Note: the PDK is modified. The flow below ran on ASAP7 with modified .lib files, in which the cells' delays, pin capacitances and power were randomly rescaled. The results are therefore not those of the original ASAP7. The other PDK files (.lef, .gds, wire RC) are unchanged.

$ cat config.mk
export PLATFORM = asap7
export DESIGN_NAME = uart_tx
export DESIGN_NICKNAME = d
export VERILOG_FILES = /design/src/rtl/uart_pkg.sv /design/src/rtl/uart_baud_gen.sv /design/src/rtl/uart_tx.sv
export SDC_FILE = /design/constraint.sdc
export NUM_CORES = 1
export LEC_CHECK = 0
export BUFFER_PORTS_ARGS = -buffer_cell BUFx2_ASAP7_75t_R
export CAP_MARGIN = 20
export CELL_PAD_IN_SITES_DETAIL_PLACEMENT = 1
export CELL_PAD_IN_SITES_GLOBAL_PLACEMENT = 1
export CORE_MARGIN = 1.5
export CORE_UTILIZATION = 36
export CORNER = WC
export DETAILED_ROUTE_END_ITERATION = 6
export GPL_TIMING_DRIVEN = 0
export PLACE_DENSITY_LB_ADDON = 0.05
export REMOVE_ABC_BUFFERS = 1
export SLEW_MARGIN = 25
export SYNTH_ARGS = -nofsm -noshare
export SYNTH_HDL_FRONTEND = slang
export SYNTH_SLANG_ARGS = --single-unit
export WC_NLDM_LIB_FILES = /design/modified/asap7sc7p5t_AO_RVT_SS_nldm_211120.lib /design/modified/asap7sc7p5t_INVBUF_RVT_SS_nldm_220122.lib /design/modified/asap7sc7p5t_OA_RVT_SS_nldm_211120.lib /design/modified/asap7sc7p5t_SIMPLE_RVT_SS_nldm_211120.lib /design/modified/asap7sc7p5t_SEQ_RVT_SS_nldm_220123.lib
$ cat constraint.sdc
# times in ps, capacitances in fF
create_clock -name clk -period 680 [get_ports clk]
set_clock_uncertainty 5 [all_clocks]
set_input_delay 68 -clock clk [delete_from_list [all_inputs] [get_ports clk]]
set_output_delay 68 -clock clk [all_outputs]
set_load 1 [all_outputs]
$ cat src/rtl/uart_pkg.sv
// rtl/uart_pkg.sv - shared UART frame constants, FSM state type and baud divisor helper
package uart_pkg;

    typedef enum logic [1:0] {
        IDLE  = 2'd0,
        START = 2'd1,
        DATA  = 2'd2,
        STOP  = 2'd3
    } state_t;

    localparam int DATA_BITS = 8;

    function automatic int clks_per_bit(input int clk_freq, input int baud);
        return clk_freq / baud;
    endfunction

endpackage

$ cat src/rtl/uart_baud_gen.sv
// rtl/uart_baud_gen.sv - bit-period counter with enable/clear, tick on the last cycle of each bit
module uart_baud_gen
    import uart_pkg::*;
#(
    parameter int CLKS_PER_BIT = 434
) (
    input  logic clk,
    input  logic rst_n,
    input  logic en,
    input  logic clr,
    output logic tick
);

    localparam int CW = (CLKS_PER_BIT > 1) ? $clog2(CLKS_PER_BIT) : 1;
    localparam logic [CW-1:0] LAST = CW'(CLKS_PER_BIT - 1);

    logic [CW-1:0] count;

    assign tick = en && (count == LAST);

    // Held at zero while disabled so every bit period starts from a clean count.
    always_ff @(posedge clk) begin
        if (!rst_n) begin
            count <= '0;
        end else if (clr || !en || tick) begin
            count <= '0;
        end else begin
            count <= count + CW'(1);
        end
    end

endmodule

$ cat src/rtl/uart_tx.sv
// rtl/uart_tx.sv - 8N1 UART transmitter with valid/ready byte input and registered tx line
module uart_tx
    import uart_pkg::*;
#(
    parameter int CLK_FREQ  = 50_000_000,
    parameter int BAUD_RATE = 115200
) (
    input  logic       clk,
    input  logic       rst_n,
    input  logic       tx_valid,
    input  logic [7:0] tx_data,
    output logic       tx_ready,
    output logic       tx,
    output logic       tx_busy,
    output logic       tx_done
);

    localparam int CLKS_PER_BIT = clks_per_bit(CLK_FREQ, BAUD_RATE);
    localparam int BW = $clog2(DATA_BITS);

    generate
        if (CLKS_PER_BIT < 2) begin : g_bad_baud
            $error("uart_tx: CLK_FREQ / BAUD_RATE must be at least 2");
        end
    endgenerate

    state_t                 state, state_next;
    logic [DATA_BITS-1:0]   shift_reg, shift_next;
    logic [BW-1:0]          bit_cnt, bit_cnt_next;
    logic                   tx_next;
    logic                   done_next;
    logic                   accept;
    logic                   baud_tick;

    assign accept   = (state == IDLE) && tx_valid;
    assign tx_ready = (state == IDLE);
    assign tx_busy  = (state != IDLE);

    uart_baud_gen #(
        .CLKS_PER_BIT(CLKS_PER_BIT)
    ) u_baud (
        .clk  (clk),
        .rst_n(rst_n),
        .en   (state != IDLE),
        .clr  (accept),
        .tick (baud_tick)
    );

    always_comb begin
        state_next   = state;
        shift_next   = shift_reg;
        bit_cnt_next = bit_cnt;
        done_next    = 1'b0;
        case (state)
            IDLE: begin
                if (accept) begin
                    shift_next   = tx_data;
                    bit_cnt_next = '0;
                    state_next   = START;
                end
            end
            START: begin
                if (baud_tick) state_next = DATA;
            end
            DATA: begin
                if (baud_tick) begin
                    shift_next   = shift_reg >> 1;
                    bit_cnt_next = bit_cnt + BW'(1);
                    if (bit_cnt == BW'(DATA_BITS - 1)) state_next = STOP;
                end
            end
            STOP: begin
                if (baud_tick) begin
                    state_next = IDLE;
                    done_next  = 1'b1;
                end
            end
            default: state_next = IDLE;
        endcase
    end

    // The line is registered from the next-state value so it changes on the same edge as the FSM.
    always_comb begin
        tx_next = 1'b1;
        case (state_next)
            START:   tx_next = 1'b0;
            DATA:    tx_next = shift_next[0];
            default: tx_next = 1'b1;
        endcase
    end

    always_ff @(posedge clk) begin
        if (!rst_n) begin
            state     <= IDLE;
            shift_reg <= '0;
            bit_cnt   <= '0;
            tx        <= 1'b1;
            tx_done   <= 1'b0;
        end else begin
            state     <= state_next;
            shift_reg <= shift_next;
            bit_cnt   <= bit_cnt_next;
            tx        <= tx_next;
            tx_done   <= done_next;
        end
    end

endmodule

$ cat asap7_excerpts/config.mk
# From asap7/config.mk (excerpt)
# The design's config.mk overrides what is set with ?=.
export DONT_USE_CELLS          = *x1p*_ASAP7* *xp*_ASAP7*
export DONT_USE_CELLS          += SDF* ICG*
export IO_PLACER_H             ?= M4
export IO_PLACER_V             ?= M5
export PLACE_DENSITY ?= 0.60
export MIN_ROUTING_LAYER       ?= M2
export MIN_CLK_ROUTING_LAYER   ?= M4
export MAX_ROUTING_LAYER       ?= M7
$ cat asap7_excerpts/tech.lef
# From asap7/lef/asap7_tech_1x_201209.lef (excerpt)
LAYER M2
  TYPE ROUTING ;
  DIRECTION HORIZONTAL ;
  WIDTH 0.018 ;
  PITCH 0.045 0.036 ;
END M2
LAYER M3
  TYPE ROUTING ;
  DIRECTION VERTICAL ;
  PITCH 0.036 ;
  WIDTH 0.018 ;
END M3
LAYER M4
  TYPE ROUTING ;
  DIRECTION HORIZONTAL ;
  PITCH 0.048 ;
  WIDTH 0.024 ;
END M4
LAYER M5
  TYPE ROUTING ;
  DIRECTION VERTICAL ;
  PITCH 0.048 ;
  WIDTH 0.024 ;
END M5
LAYER M6
  TYPE ROUTING ;
  DIRECTION HORIZONTAL ;
  PITCH 0.064 ;
  WIDTH 0.032 ;
END M6
LAYER M7
  TYPE ROUTING ;
  DIRECTION VERTICAL ;
  PITCH 0.064 ;
  WIDTH 0.032 ;
  TYPE ROUTING ;
  DIRECTION VERTICAL ;
END M7
# From asap7/lef/asap7sc7p5t_28_R_1x_220121a.lef (excerpt)
SITE asap7sc7p5t
  CLASS CORE ;
  SIZE 0.054 BY 0.270 ;
END asap7sc7p5t
$ cat asap7_excerpts/setRC.tcl
# From asap7/setRC.tcl (excerpt)
# kohm/um and fF/um, for estimates until the routed wires are extracted.
set_layer_rc -layer M2 -resistance 4.62311E-02 -capacitance 1.84542E-01
set_layer_rc -layer M3 -resistance 3.63251E-02 -capacitance 1.53955E-01
set_layer_rc -layer M4 -resistance 2.03083E-02 -capacitance 1.89434E-01
set_layer_rc -layer M5 -resistance 1.93005E-02 -capacitance 1.71593E-01
set_layer_rc -layer M6 -resistance 1.18619E-02 -capacitance 1.76146E-01
set_layer_rc -layer M7 -resistance 1.25311E-02 -capacitance 1.47030E-01
set_wire_rc -signal -resistance 3.23151E-02 -capacitance 1.73323E-01
set_wire_rc -clock -resistance 5.13971E-02 -capacitance 1.44549E-01
$ cat asap7_excerpts/modified/cells.lib
/* modified .lib: these are not the original PDK's values */
/* Excerpt of the modified library that the flow read. Cells: for some kinds of gate, the type with
   the most instances after synthesis of run 1. It also covers part of the worst setup path after
   layout of run 1. Some of that path's arcs have their delay table, with only the index points near
   the path's slews and loads. Of an arc's conditions, only those that set its delay on the path are
   kept. The other tables are samples, cut to their first index points. Units and nominal
   conditions, the same in each file, are given once. Everything else is left out. */
/* /design/modified/asap7sc7p5t_AO_RVT_SS_nldm_211120.lib (modified) */
library (asap7sc7p5t_AO_RVT_SS_nldm_211120) {
  delay_model : table_lookup;
  capacitive_load_unit (1,ff);
  leakage_power_unit : "1pW";
  time_unit : "1ps";
  voltage_unit : "1V";
  input_threshold_pct_fall : 50;
  input_threshold_pct_rise : 50;
  nom_voltage : 0.63;
  output_threshold_pct_fall : 50;
  output_threshold_pct_rise : 50;
  slew_lower_threshold_pct_fall : 10;
  slew_lower_threshold_pct_rise : 10;
  slew_upper_threshold_pct_fall : 90;
  slew_upper_threshold_pct_rise : 90;
  lu_table_template (delay_template_7x7_x1) {
    variable_1 : input_net_transition;
    variable_2 : total_output_net_capacitance;
  }
  cell (AO32x1_ASAP7_75t_R) {
    area : 0.11664;
    leakage_power () {
      value : 1490.47;
    }
    pin (Y) {
      direction : output;
      function : "(A1 * A2 * A3) + (B1 * B2)";
      timing () {
        related_pin : "A2";
        timing_sense : positive_unate;
        timing_type : combinational;
        when : "(A1 * A3 * B1 * !B2)";
        cell_rise (delay_template_7x7_x1) {
          index_1 ("20, 40, 80");
          index_2 ("5.76, 11.52");
          values ( \
            "58.8426, 89.2463", \
            "62.9265, 93.3349", \
            "69.7788, 100.219" \
          );
        }
      }
    }
    pin (A1) {
      direction : input;
      capacitance : 0.359573;
      rise_capacitance : 0.357362;
      fall_capacitance : 0.359573;
    }
    pin (A2) {
      direction : input;
      capacitance : 0.294798;
      rise_capacitance : 0.294798;
      fall_capacitance : 0.292732;
    }
    pin (A3) {
      direction : input;
      capacitance : 0.331989;
      rise_capacitance : 0.331989;
      fall_capacitance : 0.329047;
    }
    pin (B1) {
      direction : input;
      capacitance : 0.319852;
      rise_capacitance : 0.319852;
      fall_capacitance : 0.319671;
    }
    pin (B2) {
      direction : input;
      capacitance : 0.287282;
      rise_capacitance : 0.287282;
      fall_capacitance : 0.284056;
    }
  }
}
/* /design/modified/asap7sc7p5t_INVBUF_RVT_SS_nldm_220122.lib (modified) */
library (asap7sc7p5t_INVBUF_RVT_SS_nldm_211120) {
  lu_table_template (delay_template_7x7_x1) {
    variable_1 : input_net_transition;
    variable_2 : total_output_net_capacitance;
  }
  power_lut_template (power_template_7x7_x1) {
    variable_1 : input_transition_time;
    variable_2 : total_output_net_capacitance;
  }
  cell (BUFx6f_ASAP7_75t_R) {
    area : 0.1458;
    leakage_power () {
      value : 4186.71;
    }
    pin (Y) {
      direction : output;
      function : "A";
      timing () {
        related_pin : "A";
        timing_sense : positive_unate;
        timing_type : combinational;
        cell_rise (delay_template_7x7_x1) {
          index_1 ("5, 10, 20");
          index_2 ("2.88, 5.76, 11.52");
          values ( \
            "17.2481, 20.4299, 26.0751", \
            "18.8457, 22.0817, 27.6798", \
            "21.9159, 25.0711, 30.6685" \
          );
        }
      }
      internal_power () {
        related_pin : "A";
        rise_power (power_template_7x7_x1) {
          index_1 ("5, 10");
          index_2 ("2.88, 5.76");
          values ( \
            "0.326528, 0.340425", \
            "0.322704, 0.336319" \
          );
        }
      }
    }
    pin (A) {
      direction : input;
      capacitance : 1.09686;
      rise_capacitance : 1.09686;
      fall_capacitance : 1.09566;
    }
  }
  cell (INVx1_ASAP7_75t_R) {
    area : 0.04374;
    leakage_power () {
      value : 678.872;
    }
    pin (Y) {
      direction : output;
      function : "!A";
      timing () {
        related_pin : "A";
        timing_sense : negative_unate;
        timing_type : combinational;
        cell_rise (delay_template_7x7_x1) {
          index_1 ("5, 10, 20");
          index_2 ("0.72, 1.44");
          values ( \
            "9.14115, 13.4534", \
            "10.7691, 15.1111", \
            "13.9932, 18.4265" \
          );
        }
      }
    }
    pin (A) {
      direction : input;
      capacitance : 0.572978;
      rise_capacitance : 0.572978;
      fall_capacitance : 0.572331;
    }
  }
}
/* /design/modified/asap7sc7p5t_OA_RVT_SS_nldm_211120.lib (modified) */
library (asap7sc7p5t_OA_RVT_SS_nldm_211120) {
  lu_table_template (delay_template_7x7_x1) {
    variable_1 : input_net_transition;
    variable_2 : total_output_net_capacitance;
  }
  power_lut_template (power_template_7x7_x1) {
    variable_1 : input_transition_time;
    variable_2 : total_output_net_capacitance;
  }
  cell (OA21x2_ASAP7_75t_R) {
    area : 0.10206;
    leakage_power () {
      value : 1547.32;
    }
    pin (Y) {
      direction : output;
      function : "(A1 * B) + (A2 * B)";
      timing () {
        related_pin : "A1";
        timing_sense : positive_unate;
        timing_type : combinational;
        cell_rise (delay_template_7x7_x1) {
          index_1 ("10, 20, 40");
          index_2 ("1.44, 2.88, 5.76");
          values ( \
            "33.9494, 40.1663, 51.0058", \
            "37.6433, 43.8306, 54.6784", \
            "44.6426, 50.8082, 61.5729" \
          );
        }
      }
      internal_power () {
        related_pin : "B";
        when : "(!A1 * A2)";
        rise_power (power_template_7x7_x1) {
          index_1 ("5, 10, 20");
          index_2 ("1.44, 2.88, 5.76");
          values ( \
            "0.0743332, 0.0775985, 0.0806409", \
            "0.0732931, 0.0764435, 0.0795382", \
            "0.0715365, 0.0743893, 0.0774797" \
          );
        }
      }
    }
    pin (A1) {
      direction : input;
      capacitance : 0.410404;
      rise_capacitance : 0.406665;
      fall_capacitance : 0.410404;
    }
    pin (A2) {
      direction : input;
      capacitance : 0.434339;
      rise_capacitance : 0.434339;
      fall_capacitance : 0.433716;
    }
    pin (B) {
      direction : input;
      capacitance : 0.425286;
      rise_capacitance : 0.425286;
      fall_capacitance : 0.420438;
    }
  }
}
/* /design/modified/asap7sc7p5t_SIMPLE_RVT_SS_nldm_211120.lib (modified) */
library (asap7sc7p5t_SIMPLE_RVT_SS_nldm_211120) {
  lu_table_template (delay_template_7x7_x1) {
    variable_1 : input_net_transition;
    variable_2 : total_output_net_capacitance;
  }
  cell (AND3x1_ASAP7_75t_R) {
    area : 0.08748;
    leakage_power () {
      value : 980.07;
    }
    pin (Y) {
      direction : output;
      function : "(A * B * C)";
    }
    pin (A) {
      direction : input;
      capacitance : 0.362121;
      rise_capacitance : 0.36105;
      fall_capacitance : 0.362121;
    }
    pin (B) {
      direction : input;
      capacitance : 0.337348;
      rise_capacitance : 0.337348;
      fall_capacitance : 0.331309;
    }
    pin (C) {
      direction : input;
      capacitance : 0.336826;
      rise_capacitance : 0.336826;
      fall_capacitance : 0.329621;
    }
  }
  cell (AND4x2_ASAP7_75t_R) {
    area : 0.11664;
    pin (Y) {
      direction : output;
      function : "(A * B * C * D)";
      timing () {
        related_pin : "D";
        timing_sense : positive_unate;
        timing_type : combinational;
        cell_rise (delay_template_7x7_x1) {
          index_1 ("40, 80, 160");
          index_2 ("1.44, 2.88");
          values ( \
            "44.0385, 49.5955", \
            "48.4671, 54.1075", \
            "55.4544, 61.2686" \
          );
        }
      }
    }
    pin (A) {
      direction : input;
      capacitance : 0.364266;
      rise_capacitance : 0.363996;
      fall_capacitance : 0.364266;
    }
    pin (B) {
      direction : input;
      capacitance : 0.336696;
      rise_capacitance : 0.336696;
      fall_capacitance : 0.330402;
    }
    pin (C) {
      direction : input;
      capacitance : 0.334301;
      rise_capacitance : 0.334301;
      fall_capacitance : 0.327408;
    }
    pin (D) {
      direction : input;
      capacitance : 0.345965;
      rise_capacitance : 0.345965;
      fall_capacitance : 0.338289;
    }
  }
  cell (NAND2x1_ASAP7_75t_R) {
    area : 0.08748;
    leakage_power () {
      value : 1213.68;
    }
    pin (Y) {
      direction : output;
      function : "(!A) + (!B)";
      timing () {
        related_pin : "A";
        timing_sense : negative_unate;
        timing_type : combinational;
        cell_rise (delay_template_7x7_x1) {
          index_1 ("5, 10, 20");
          index_2 ("0.72, 1.44");
          values ( \
            "11.4731, 15.1111", \
            "12.7333, 16.4025", \
            "15.4449, 19.0918" \
          );
        }
      }
    }
    pin (A) {
      direction : input;
      capacitance : 0.647429;
      rise_capacitance : 0.647429;
      fall_capacitance : 0.624694;
    }
    pin (B) {
      direction : input;
      capacitance : 0.647111;
      rise_capacitance : 0.647046;
      fall_capacitance : 0.647111;
    }
  }
  cell (NOR2x1_ASAP7_75t_R) {
    area : 0.08748;
    leakage_power () {
      value : 1406.63;
    }
    pin (Y) {
      direction : output;
      function : "(!A * !B)";
      timing () {
        related_pin : "A";
        timing_sense : negative_unate;
        timing_type : combinational;
        cell_rise (delay_template_7x7_x1) {
          index_1 ("40, 80");
          index_2 ("0.72, 1.44");
          values ( \
            "27.4237, 34.3275", \
            "33.0331, 41.7933" \
          );
        }
      }
    }
    pin (A) {
      direction : input;
      capacitance : 0.940205;
      rise_capacitance : 0.913092;
      fall_capacitance : 0.940205;
    }
    pin (B) {
      direction : input;
      capacitance : 0.955654;
      rise_capacitance : 0.955654;
      fall_capacitance : 0.953931;
    }
  }
  cell (OR4x1_ASAP7_75t_R) {
    area : 0.10206;
    leakage_power () {
      value : 867.678;
    }
    pin (Y) {
      direction : output;
      function : "(A) + (B) + (C) + (D)";
      timing () {
        related_pin : "A";
        timing_sense : positive_unate;
        timing_type : combinational;
        cell_rise (delay_template_7x7_x1) {
          index_1 ("5, 10");
          index_2 ("0.72, 1.44");
          values ( \
            "13.5332, 16.959", \
            "14.8488, 18.2752" \
          );
        }
      }
    }
    pin (A) {
      direction : input;
      capacitance : 0.387792;
      rise_capacitance : 0.387792;
      fall_capacitance : 0.385819;
    }
    pin (B) {
      direction : input;
      capacitance : 0.356916;
      rise_capacitance : 0.352437;
      fall_capacitance : 0.356916;
    }
    pin (C) {
      direction : input;
      capacitance : 0.354097;
      rise_capacitance : 0.348563;
      fall_capacitance : 0.354097;
    }
    pin (D) {
      direction : input;
      capacitance : 0.367462;
      rise_capacitance : 0.360704;
      fall_capacitance : 0.367462;
    }
  }
  cell (XNOR2x2_ASAP7_75t_R) {
    area : 0.16038;
    leakage_power () {
      value : 4132.75;
    }
    pin (Y) {
      direction : output;
      function : "(A * B) + (!A * !B)";
      timing () {
        related_pin : "A";
        timing_sense : positive_unate;
        timing_type : combinational;
        when : "B";
        cell_rise (delay_template_7x7_x1) {
          index_1 ("5, 10");
          index_2 ("1.44, 2.88");
          values ( \
            "22.2359, 26.3395", \
            "23.1587, 27.2638" \
          );
        }
      }
    }
    pin (A) {
      direction : input;
      capacitance : 0.676643;
      rise_capacitance : 0.676033;
      fall_capacitance : 0.676643;
    }
    pin (B) {
      direction : input;
      capacitance : 0.644093;
      rise_capacitance : 0.644093;
      fall_capacitance : 0.580236;
    }
  }
}
/* /design/modified/asap7sc7p5t_SEQ_RVT_SS_nldm_220123.lib (modified) */
library (asap7sc7p5t_SEQ_RVT_SS_nldm_220123) {
  lu_table_template (delay_template_7x7) {
    variable_1 : input_net_transition;
    variable_2 : total_output_net_capacitance;
  }
  power_lut_template (passive_power_template_7x1) {
    variable_1 : input_transition_time;
  }
  cell (DFFHQNx1_ASAP7_75t_R) {
    area : 0.2916;
    leakage_power () {
      value : 2109.32;
    }
    pin (QN) {
      direction : output;
      function : "IQN";
      timing () {
        related_pin : "CLK";
        timing_sense : non_unate;
        timing_type : rising_edge;
        cell_fall (delay_template_7x7) {
          index_1 ("20, 40, 80");
          index_2 ("1.44, 2.88, 5.76");
          values ( \
            "80.1985, 92.8876, 111.369", \
            "86.8213, 99.5133, 117.998", \
            "97.1329, 109.82, 128.302" \
          );
        }
      }
    }
    pin (CLK) {
      direction : input;
      capacitance : 0.415373;
      rise_capacitance : 0.415307;
      fall_capacitance : 0.415373;
      internal_power () {
        when : "(!D * !QN)";
        fall_power (passive_power_template_7x1) {
          index_1 ("5, 10");
          values ( \
            "0.302372, 0.300963" \
          );
        }
      }
    }
    pin (D) {
      direction : input;
      capacitance : 0.487995;
      rise_capacitance : 0.487995;
      fall_capacitance : 0.482351;
    }
    ff (IQN,IQNN) {
      clocked_on : "CLK";
      next_state : "!D";
    }
  }
}
The following results are with the modified .lib, not the original.
**Word level (Yosys, flattened, before mapping)**

Index checks and enable logic that the tools add are counted.

- Input port bits: 11
- Output and inout port bits: 4
- Logic and storage cells: 44
- Flip-flop bits (word level): 24

- Muxes and demuxes: 14
- Add/subtract/negate cells: 2
- Reduce and logical (&&, ||, !) cells: 11
- Bitwise gates (word level): 1
- Equal/unequal tests: 9

Operators by type and width:

| cell | number |
|---|---|
| two-way mux 8 bit | 2 |
| one-hot mux 8 bit (2 select lines) | 1 |
| two-way mux 2 bit | 5 |
| adder 9 x 1 -> 9 bit (second input constant) | 1 |
| equality test 9 bit (second input constant) | 1 |
| one-hot mux 2 bit (4 select lines) | 1 |
| equality test 2 bit (second input constant) | 3 |
| two-way mux 3 bit | 2 |
| one-hot mux 3 bit (2 select lines) | 1 |
| equality test 2 x 1 -> 1 bit (second input constant) | 2 |
| != test 2 x 1 -> 1 bit (second input constant) | 2 |
| nonzero test 2 bit | 2 |
| adder 3 x 1 -> 3 bit (second input constant) | 1 |
| equality test 3 bit (second input constant) | 1 |
| AND reduction 3 bit | 1 |
| logical AND 1 bit | 2 |
| zero test 2 bit | 1 |
| logical OR 1 bit | 2 |
| one-hot mux 1 bit (2 select lines) | 1 |
| AND reduction 2 bit | 1 |
| OR reduction 2 bit | 1 |
| zero test 1 bit | 1 |
| two-way mux 1 bit | 1 |
| inverter 1 bit | 1 |

**Longest topological paths before layout**

Gate-level depths: netlist of run 1.

- Word-level depth: 6
- Mapped depth: 7
- Mapped depth without buffers: 5

**Modules after synthesis**

From an unflattened synthesis of run 1, not the netlist that was laid out.

- Cells, all modules: 145
- Area total of the unflattened synthesis: 18.006 sq um

By module, submodules not included:

| module | area each (sq um) | times used | cells an instance | seq. area each (sq um) |
|---|---|---|---|---|
| uart_tx | 11.839 | 1 | 98 | 4.374 |
| uart_baud_gen | 6.167 | 1 | 47 | 2.624 |

**Worst setup path before layout of run 1**

OpenSTA, ideal clock, no wires.

- Path type: flip-flop to flip-flop
- From: reg u_baud.count[4]
- To: reg bit_cnt[2]
- Library setup time: 25.7 ps
- Path buffers: 2
- Data required time: 649.3 ps
- Setup slack: 351.3 ps
- Period minus slack after synthesis: 328.7 ps
- Arrival time: 298.0 ps
- Stages on the path, launching flop included: 8
- Cells stage by stage: DFFHQNx1 -> NOR2x1 -> AND5x2 -> AO32x1 -> BUFx6f -> NOR2x1 -> OA21x2 -> BUFx6f

- Word-level cells in the longest chain between the ends: 4

Ends and longest elaborated chain:

| item | RTL line | source |
|---|---|---|
| from (decl) | uart_baud_gen.sv:17 | `logic [CW-1:0] count;` |
| from (signal assigned) | uart_baud_gen.sv:28 | `count <= count + CW'(1);` |
| equality test 9 bit | uart_baud_gen.sv:19 | `assign tick = en && (count == LAST);` |
| logical AND 1 bit | uart_baud_gen.sv:19 |  |
| != test 2 x 1 -> 1 bit (no source line) | - |  |
| AND reduction 3 bit (no source line) | - |  |
| to (signal assigned) | uart_tx.sv:102 | `bit_cnt <= bit_cnt_next;` |
| to (decl) | uart_tx.sv:29 | `logic [BW-1:0] bit_cnt, bit_cnt_next;` |

No other way between the ends.
A chain may end at the register's enable or synchronous reset.

**Final worst setup path of run 1**

- From: reg u_baud.count[4]
- To: reg bit_cnt[1]

The elaborated chain is that of the path after synthesis.

**Cells and area after synthesis of run 1, for the excerpt's cell types**

Cells by type:

| cell | number | area (sq um) |
|---|---|---|
| DFFHQNx1 | 24 | 6.998 |
| INVx1 | 20 | 0.875 |
| AND3x1 | 13 | 1.137 |
| OA21x2 | 12 | 1.225 |
| NOR2x1 | 11 | 0.962 |
| BUFx6f | 9 | 1.312 |
| AO32x1 | 8 | 0.933 |
| NAND2x1 | 8 | 0.700 |
| OR4x1 | 5 | 0.510 |
| XNOR2x2 | 2 | 0.321 |
| AND4x2 | 1 | 0.117 |
| other types (19) | 42 | 4.534 |
| total | 155 | 19.625 |

**Cell delays on the worst setup path of the routed design of run 1**

With extracted wires. A load is pins plus wire; the timer also models wire resistance, so a delay can differ from the table's value at that load.

- Path type: flip-flop to flip-flop
- Clock arrival at the launching flip-flop: 60.2 ps

Arc by arc:

| cell | arc | edges | wire delay to the input (ps) | slew at the input (ps) | fanout | load (fF) | arc delay (ps) | output arrival (ps) |
|---|---|---|---|---|---|---|---|---|
| DFFHQNx1 | CLK->QN | rise->fall | 0.0 | 53.1 | 5 | 2.99 | 103.5 | 163.8 |
| NOR2x1 | A->Y | fall->rise | 0.2 | 54.6 | 1 | 0.68 | 29.1 | 193.0 |
| AND5x2 | E->Y | rise->rise | 0.1 | 33.7 | 6 | 3.41 | 53.5 | 246.6 |
| AO32x1 | A2->Y | rise->rise | 0.4 | 29.4 | 11 | 11.34 | 89.2 | 336.2 |
| AND4x2 | D->Y | rise->rise | 1.6 | 144.3 | 1 | 0.52 | 50.4 | 388.1 |
| OA21x2 | A1->Y | rise->rise | 0.0 | 16.0 | 1 | 0.58 | 32.5 | 420.6 |

- Arrival time: 420.7 ps
- Data required time: 717.9 ps
- Setup slack: 297.2 ps

The following results are with the modified .lib, not the original.
==> flow_summary.yaml, run 1 <==
die:
  die_y_um: 10.4
  fp-row-count: 26
  io_pins: 15
  core_region_area_um2: 51.6
  floorplan.initialDensity: 0.381
  dieArea_um2: 108
  fp.dieW_um: 10.4
timing:
  post-route-period-util: 0.563
  hold_viol_final: 0
  relSlewSlack: 0.549
  drv_slew: 0
  fmax_ghz: 2.61
  finalCriticalPeriod_ps: 383
  grt_setup_unrepaired: "false"
  holdWs_ps: 29.6
  finalSetupTns_ps: 0
  finalSetupViolCount: 0
  worstMarginPinSlew_ps: 144
place:
  hpwl_um: 257
  place.gp.congestion: 0.522
  placed_area_um2: 20.1
  portBuffers: 14
yosys:
  ys_ff_latch: 24
  synth_area_um2: 19.6
  synth_cells: 155
  yosysWarnings: 1
  synth_ff_type: "DFFHQNx1"
  postSynthAreaPerCell_um2: 0.127
  ys_types: 30
  synthArstFlopShare: 0
  synth_seq_area_share: 0.357
critical_path:
  max_stage_delay_ps: 104
  end_kind: "register"
  cp_max_fo: 11
  crit_buf_inv: 0
  critPathSlowestCell: "DFFHQNx1"
  start_kind: "register"
  path_delay_family: "simple AND/OR/NAND/NOR gates"
  cp.required_ps: 718
  cp.arrival_ps: 421
  crit_type: "reg -> reg"
  path_cells: "NOR2x1 -> AND5x2 -> AO32x1 -> AND4x2 -> OA21x2"
final_layout:
  final_cell_area_um2: 20.5
  fin_nets: 166
  largest_reg_flops: 9
  utilization: 0.398
  area_growth_pct: 4.46
  final_cell_mix: "DFFHQNx1 (24), INVx1 (20), BUFx2 (17), AND3x1 (13), OA21x2 (12)"
  fill_cells: 318
  antenna_cells: 0
  drive_gt1_frac: 0.325
  mostFrequentLayoutCell: "DFFHQNx1"
clocking:
  clk_latency_ps: 60
  cts_buffers: 3
  clk_pin_slew_ps: 53
  postCtsSetupRepairBufs: 0
  cts.htree.levels: 1
  tritoncts: "done"
  clockBufferDepth: 2
  cts_sinks: 24
  cts_root_buffer: "BUFx2"
  cts_resized: 0
  hold_buffers: 0
detailed_routing:
  vias: 1192
  wl_um: 335
  drc_errors: 0
  viasPerCell: 5.79
  drtIter0Drc: 6
  dr.pass1.iters: 2
  ant_nets: 0
  wire_per_inst_um: 1.63
worst_hold_path:
  hold_path.class: "in -> reg"
pwr:
  peakVddDrop_v: 0.000547
  power_density_mw_per_mm2: 2240
  p_leak_nw: 186
flow_run:
  maxCapViolCount: 0
grt:
  grt_pass1_wl_um: 566
  grt_overflow_total: 0
  grt_pass1_vias: 1173
  grt_max_degree: 14
  grt_use_total: 0.0402
status:
  status: "finished clean"
==> final cells by class <==
type                       instances  area [µm²]  area share
multi-input combinational         91        9.59       0.468
sequential                        24        7.00       0.341
tap                               52        1.52      0.0740
timing repair buffer              14        1.02      0.0498
inverter                          21       0.977      0.0477
clock buffer                       4       0.394      0.0192
==> worst register-to-register path, stage delays in order, from the launching register on <==
cell      delay [ps]
DFFHQNx1         104
NOR2x1            29
AND5x2            54
AO32x1            90
AND4x2            52
OA21x2            33
==> metal layers <==
layer	routed length (µm)	share of wire	track usage
M2	162	0.48	0.0954
M3	147	0.44	0.0733
M4	13	0.039	0.0126
M5	10	0.030	0.0141
M6	0	0	0
M7	0	0	0
==> final timing paths <==
check / from / end / slack (ps) / cells past startpoint
setup reg to reg: u_baud.count[4] / bit_cnt[1] / 297 / 5
setup / recovery: u_baud.count[4] / bit_cnt[1] / 297 / 5
hold reg to reg: u_baud.count[3] / u_baud.count[3] / 84 / 2
hold / removal: rst_n / state[0] / 30 / 2
==> Yosys cell counts, types with 2 or more instances <==
library cell / n / area share
DFFHQNx1: 24 / 0.36
INVx1: 20 / 0.045
AND3x1: 13 / 0.058
OA21x2: 12 / 0.062
NOR2x1: 11 / 0.049
BUFx2: 9 / 0.033
BUFx6f: 9 / 0.067
AO32x1: 8 / 0.048
NAND2x1: 8 / 0.036
AND2x2: 7 / 0.031
OR3x1: 5 / 0.022
OR4x1: 5 / 0.026
OAI21x1: 3 / 0.018
AO21x1: 2 / 0.0089
AOI21x1: 2 / 0.012
OR2x2: 2 / 0.0089
XNOR2x2: 2 / 0.016
==> per-stage QoR <==
step	total power (W)	std cells	setup WS (ps)
after detailed placement	0.0000309	202	302
after CTS	0.0000464	206	294
after global placement	0.0000308	202	302
after global routing	0.0000478	206	283
final	0.0000459	206	297
after floorplan	0.0000288	136	328
==> logic make-up (layout without fill, tap and decap cells) <==
kind of cell              after synthesis  after routing  share of synthesized area
buffers and inverters                  40             39                      0.155
DFF                                    24             24                      0.357
xor gates and xnor gates                3              3                     0.0245
AOI/OAI and AO/OA                      30             30                      0.181
and+or+nand+nor                        58             58                      0.284
==> power by group <==
part	switching, W	internal, W	total [W]	leakage [nW]
Combinational	0.00000337	0.00000270	0.00000621	140
Sequential	0.000000890	0.0000228	0.0000237	42.2
Clock	0.00000979	0.00000617	0.0000160	4.54
Note: power is estimated with default switching activity, not from simulation.
==> inputs of run 2 (changes only) <==
Clock period 680 ps to 313 ps, I/O delays scaled along.
The following results are with the modified .lib, not the original.
==> flow_summary.yaml, run 2 (same netlist as run 1, synthesis figures left out) <==
critical_path:
  r2r-start: "state[1]"
  cp_max_fo: 4
  cpMostUsedCell: "OR4x1"
  crit_type: "reg -> reg"
  cp.required_ps: 370
  reg2reg_depth: 6
  timing.rr.end: "tx"
  path_cells: "BUFx3 -> OR4x1 -> OR3x1 -> OA21x2 -> OR4x1 -> OA31x2"
  rrSetupSlack_ps: -13
  crit_buf_inv: 1
  cp.arrival_ps: 383
  start_kind: "register"
  max_stage_delay_ps: 97
  end_kind: "register"
  critPathSlowestCell: "DFFHQNx1"
  path_delay_family: "simple AND/OR/NAND/NOR gates"
detailed_routing:
  dr.pass1.iters: 3
  wl_um: 366
  wire_per_inst_um: 1.61
  ant_nets: 0
  vias: 1313
  drtIter0Drc: 11
  drc_errors: 0
  wl_m2_um: 167
  route.m3.wl_um: 171
  wl_m4_um: 15
  viasPerCell: 5.78
timing:
  finalCriticalPeriod_ps: 326
  fmax_ghz: 3.07
  finalSetupViolCount: 9
  finalSetupTns_ps: -48.0
  fin_ws_ps: -12.9
  relSlewSlack: 0.773
  post-route-period-util: 1.04
  hold_viol_final: 0
  drv_slew: 0
  worstMarginPinSlew_ps: 72.6
  grt_setup_unrepaired: "true"
place:
  place.gp.congestion: 0.522
  hpwl_um: 257
  dp_slack_ps: -65.1
  portBuffers: 14
clocking:
  tritoncts: "done"
  clk_latency_ps: 61
  clockBufferDepth: 2
  cts_buffers: 3
  cts.htree.levels: 1
  clk_pin_slew_ps: 54
  cts_root_buffer: "BUFx2"
  cts_sinks: 24
pwr:
  p_leak_nw: 230
  power_density_mw_per_mm2: 4570
  peakVddDrop_v: 0.00121
die:
  io_pins: 15
  core_region_area_um2: 51.6
  die_y_um: 10.4
  floorplan.initialDensity: 0.381
  fp-row-count: 26
  dieArea_um2: 108
  fp.dieW_um: 10.4
final_layout:
  utilization: 0.444
  antenna_cells: 0
  mostFrequentLayoutCell: "DFFHQNx1"
  area_growth_pct: 16.6
  final_cell_mix: "DFFHQNx1 (24), INVx1 (20), BUFx3 (18), BUFx2 (17), AND3x1 (13)"
  fin_nets: 187
  largest_reg_flops: 9
  drive_gt1_frac: 0.440
grt:
  grt_pass1_wl_um: 596
  grt_max_degree: 14
  grt_use_total: 0.0424
  grt_pass1_vias: 1251
  grt_overflow_total: 0
worst_hold_path:
  hold_path.class: "in -> reg"
  min_from: "rst_n"
  whs_path_depth: 2
  worstHoldEndpoint: "shift_reg[1]"
status:
  violations: "setup timing"
  status: "complete, but fails checks"
flow_run:
  maxCapViolCount: 0
run 2: final cells by class:
type	instances	area, µm²
repair buffers	35	3.03
well taps	52	1.52
fillers	335	28.7
clock buffers	4	0.394
inverters	21	0.977
flip-flops and latches	24	7.00
multi-input cells	91	9.96
run 2: repair_timing:
action / 4_1_cts / 5_1_grt
endpoints found under the setup margin: 11 / 20
hold endpoints to repair: 2 / 0
gates resized for setup: 3 / 7
pin swaps: 12 / 13
cloned: 0 / 0
hold buffers: 1 / 0
setup buffers: 14 / 6
run 2: worst max-delay path by stage:
stage / end / cells after the start / start / slack, ps
after detailed placement: bit_cnt[1] / 5 / u_baud.count[4] / -65
after global routing: tx / 6 / state[1] / -19
after CTS: tx / 6 / state[1] / -13
after global placement: bit_cnt[1] / 5 / u_baud.count[4] / -65
after floorplan: bit_cnt[1] / 5 / u_baud.count[4] / -39
final: tx / 6 / state[1] / -13
run 2: worst register-to-register path, stage delays in order (launching register included):
cell and delay (ps):
DFFHQNx1 97, BUFx3 35, OR4x1 36, OR3x1 34
OA21x2 38, OR4x1 39, OA31x2 43
run 2: stage by stage:
step	cells	hold slack [ps]	power [W]	cell area [µm²]
after floorplan	136	24.7	0.0000624	17.6
after global placement	202	68.5	0.0000668	20.1
after detailed placement	202	68.7	0.0000669	20.1
after CTS	221	2.81	0.000104	22.0
after global routing	227	1.87	0.000109	22.9
final	227	3.04	0.000105	22.9
run 2: power by group:
part           switching, W  internal [W]  total [W]
logic            0.00000945    0.00000899  0.0000186
registers        0.00000163     0.0000494  0.0000511
clock network     0.0000215     0.0000134  0.0000349
total             0.0000326     0.0000718   0.000105
run 2: metal layers:
metal / track usage / vias to the layer above / share of wire
M5: 0.0153 / 0 / 0.033
M2: 0.0977 / 710 / 0.46
M1: - / 551 / -
M3: 0.0798 / 39 / 0.47
M4: 0.0129 / 13 / 0.041
M7: 0 / - / 0
M6: 0 / 0 / 0
==> inputs of run 3 (changes only) <==
Settings changed: SETUP_SLACK_MARGIN from default to 5.0.
The following results are with the modified .lib, not the original.
==> flow_summary.yaml, run 3 (same netlist as run 1, synthesis figures left out) <==
status:
  status: "complete, but fails checks"
  violations: "setup timing"
grt:
  grt_pass1_vias: 1251
  grt_use_total: 0.0424
  grt_overflow_total: 0
  grt_pass1_wl_um: 596
  grt_max_degree: 14
place:
  place.gp.congestion: 0.522
  placed_cells: 202
  portBuffers: 14
  hpwl_um: 257
detailed_routing:
  dr.pass1.iters: 3
  drc_errors: 0
  viasPerCell: 5.82
  wire_per_inst_um: 1.61
  ant_nets: 0
  wl_um: 367
  vias: 1326
  drtIter0Drc: 10
critical_path:
  end_kind: "register"
  cp.required_ps: 369
  start_kind: "register"
  cp.arrival_ps: 383
  crit_type: "reg -> reg"
  cp_max_fo: 4
final_layout:
  area_growth_pct: 17.6
  instances_no_fill: 228
  largest_reg_flops: 9
  antenna_cells: 0
  fill_cells: 335
  mostFrequentLayoutCell: "DFFHQNx1"
  utilization: 0.448
  fin_nets: 188
  drive_gt1_frac: 0.443
  final_cell_mix: "DFFHQNx1 (24), INVx1 (20), BUFx2 (17), BUFx3 (17), AND3x1 (13)"
timing:
  fmax_ghz: 3.06
  post-route-period-util: 1.05
  finalCriticalPeriod_ps: 327
  grt_setup_unrepaired: "true"
  fin_ws_ps: -14.1
  drv_slew: 0
  relSlewSlack: 0.773
  hold_viol_final: 0
  finalSetupViolCount: 9
  worstMarginPinSlew_ps: 72.6
pwr:
  peakVddDrop_v: 0.00120
  power_density_mw_per_mm2: 4550
  p_leak_nw: 235
clocking:
  clk_pin_slew_ps: 53
  cts.htree.levels: 1
  cts_sinks: 24
  tritoncts: "done"
  cts_root_buffer: "BUFx2"
  cts_buffers: 3
  clockBufferDepth: 2
  clk_latency_ps: 61
die:
  floorplan.initialDensity: 0.381
  core_region_area_um2: 51.6
  die_y_um: 10.4
  fp.dieW_um: 10.4
  fp-row-count: 26
  dieArea_um2: 108
  io_pins: 15
worst_hold_path:
  hold_path.class: "in -> reg"
flow_run:
  maxCapViolCount: 0
## run 3: power breakdown
part / leakage, nW / internal (W) / total (W) / switching (W)
clock network: 4.54 / 0.0000134 / 0.0000347 / 0.0000213
registers: 42.2 / 0.0000494 / 0.0000511 / 0.00000163
logic: 188 / 0.00000944 / 0.0000192 / 0.00000959
total: 235 / 0.0000723 / 0.000105 / 0.0000325
## run 3: metrics by stage
| stage | worst slack [ps] | total power (W) | setup TNS, ps | instance area (µm²) | hold WS (ps) |
|---|---|---|---|---|---|
| detailed placement | -65.1 | 0.0000669 | -562 | 20.1 | 68.7 |
| global placement | -64.9 | 0.0000668 | -542 | 20.1 | 68.5 |
| floorplan | -38.7 | 0.0000624 | -239 | 17.6 | 24.7 |
| global route | -19.0 | 0.000109 | -145 | 23.1 | 1.87 |
| finish | -14.1 | 0.000105 | -55.9 | 23.1 | 4.11 |
| CTS | -12.9 | 0.000104 | -77.1 | 22.1 | 2.81 |
## run 3: cell type report
| class | instances | area [µm²] | share of cell area |
|---|---|---|---|
| multi-input cells | 91 | 9.96 | 0.431 |
| well taps | 52 | 1.52 | 0.0657 |
| inverters | 21 | 0.977 | 0.0423 |
| flip-flops and latches | 24 | 7.00 | 0.303 |
| clock buffers | 4 | 0.394 | 0.0171 |
| repair buffers | 36 | 3.24 | 0.140 |
## run 3: critical path, cell delays in order, from the launching register on
cell,delay (ps)
DFFHQNx1,97
BUFx3,35
OR4x1,36
OR3x1,34
OA21x2,38
OR4x1,40
OA31x2,43
## run 3: repair_timing
item,4_1_cts,5_1_grt
pin swaps,12,14
hold buffers,1,0
gates resized for setup,4,9
setup endpoints to repair,11,22
endpoints found under the hold margin,2,0
setup buffers,14,7
## run 3: final timing paths
check | slack (ps) | startpoint | depth (start not counted) | endpoint
worst max register to register | -14 | state[1] | 6 | tx
worst min-delay path | 4 | rst_n | 2 | shift_reg[1]
worst min register to register | 84 | u_baud.count[0] | 1 | u_baud.count[0]
worst max-delay path | -14 | state[1] | 6 | tx
## run 3: per-layer routing
metal | routed length (µm) | global-route usage | share of wire | vias to the layer above
M6 | 0 | 0 | 0 | 0
M5 | 12 | 0.0153 | 0.033 | 0
M4 | 15 | 0.0129 | 0.041 | 13
M2 | 167 | 0.0977 | 0.46 | 721
M3 | 172 | 0.0798 | 0.47 | 39
M1 | - | - | - | 553
M7 | 0 | 0 | 0 | -
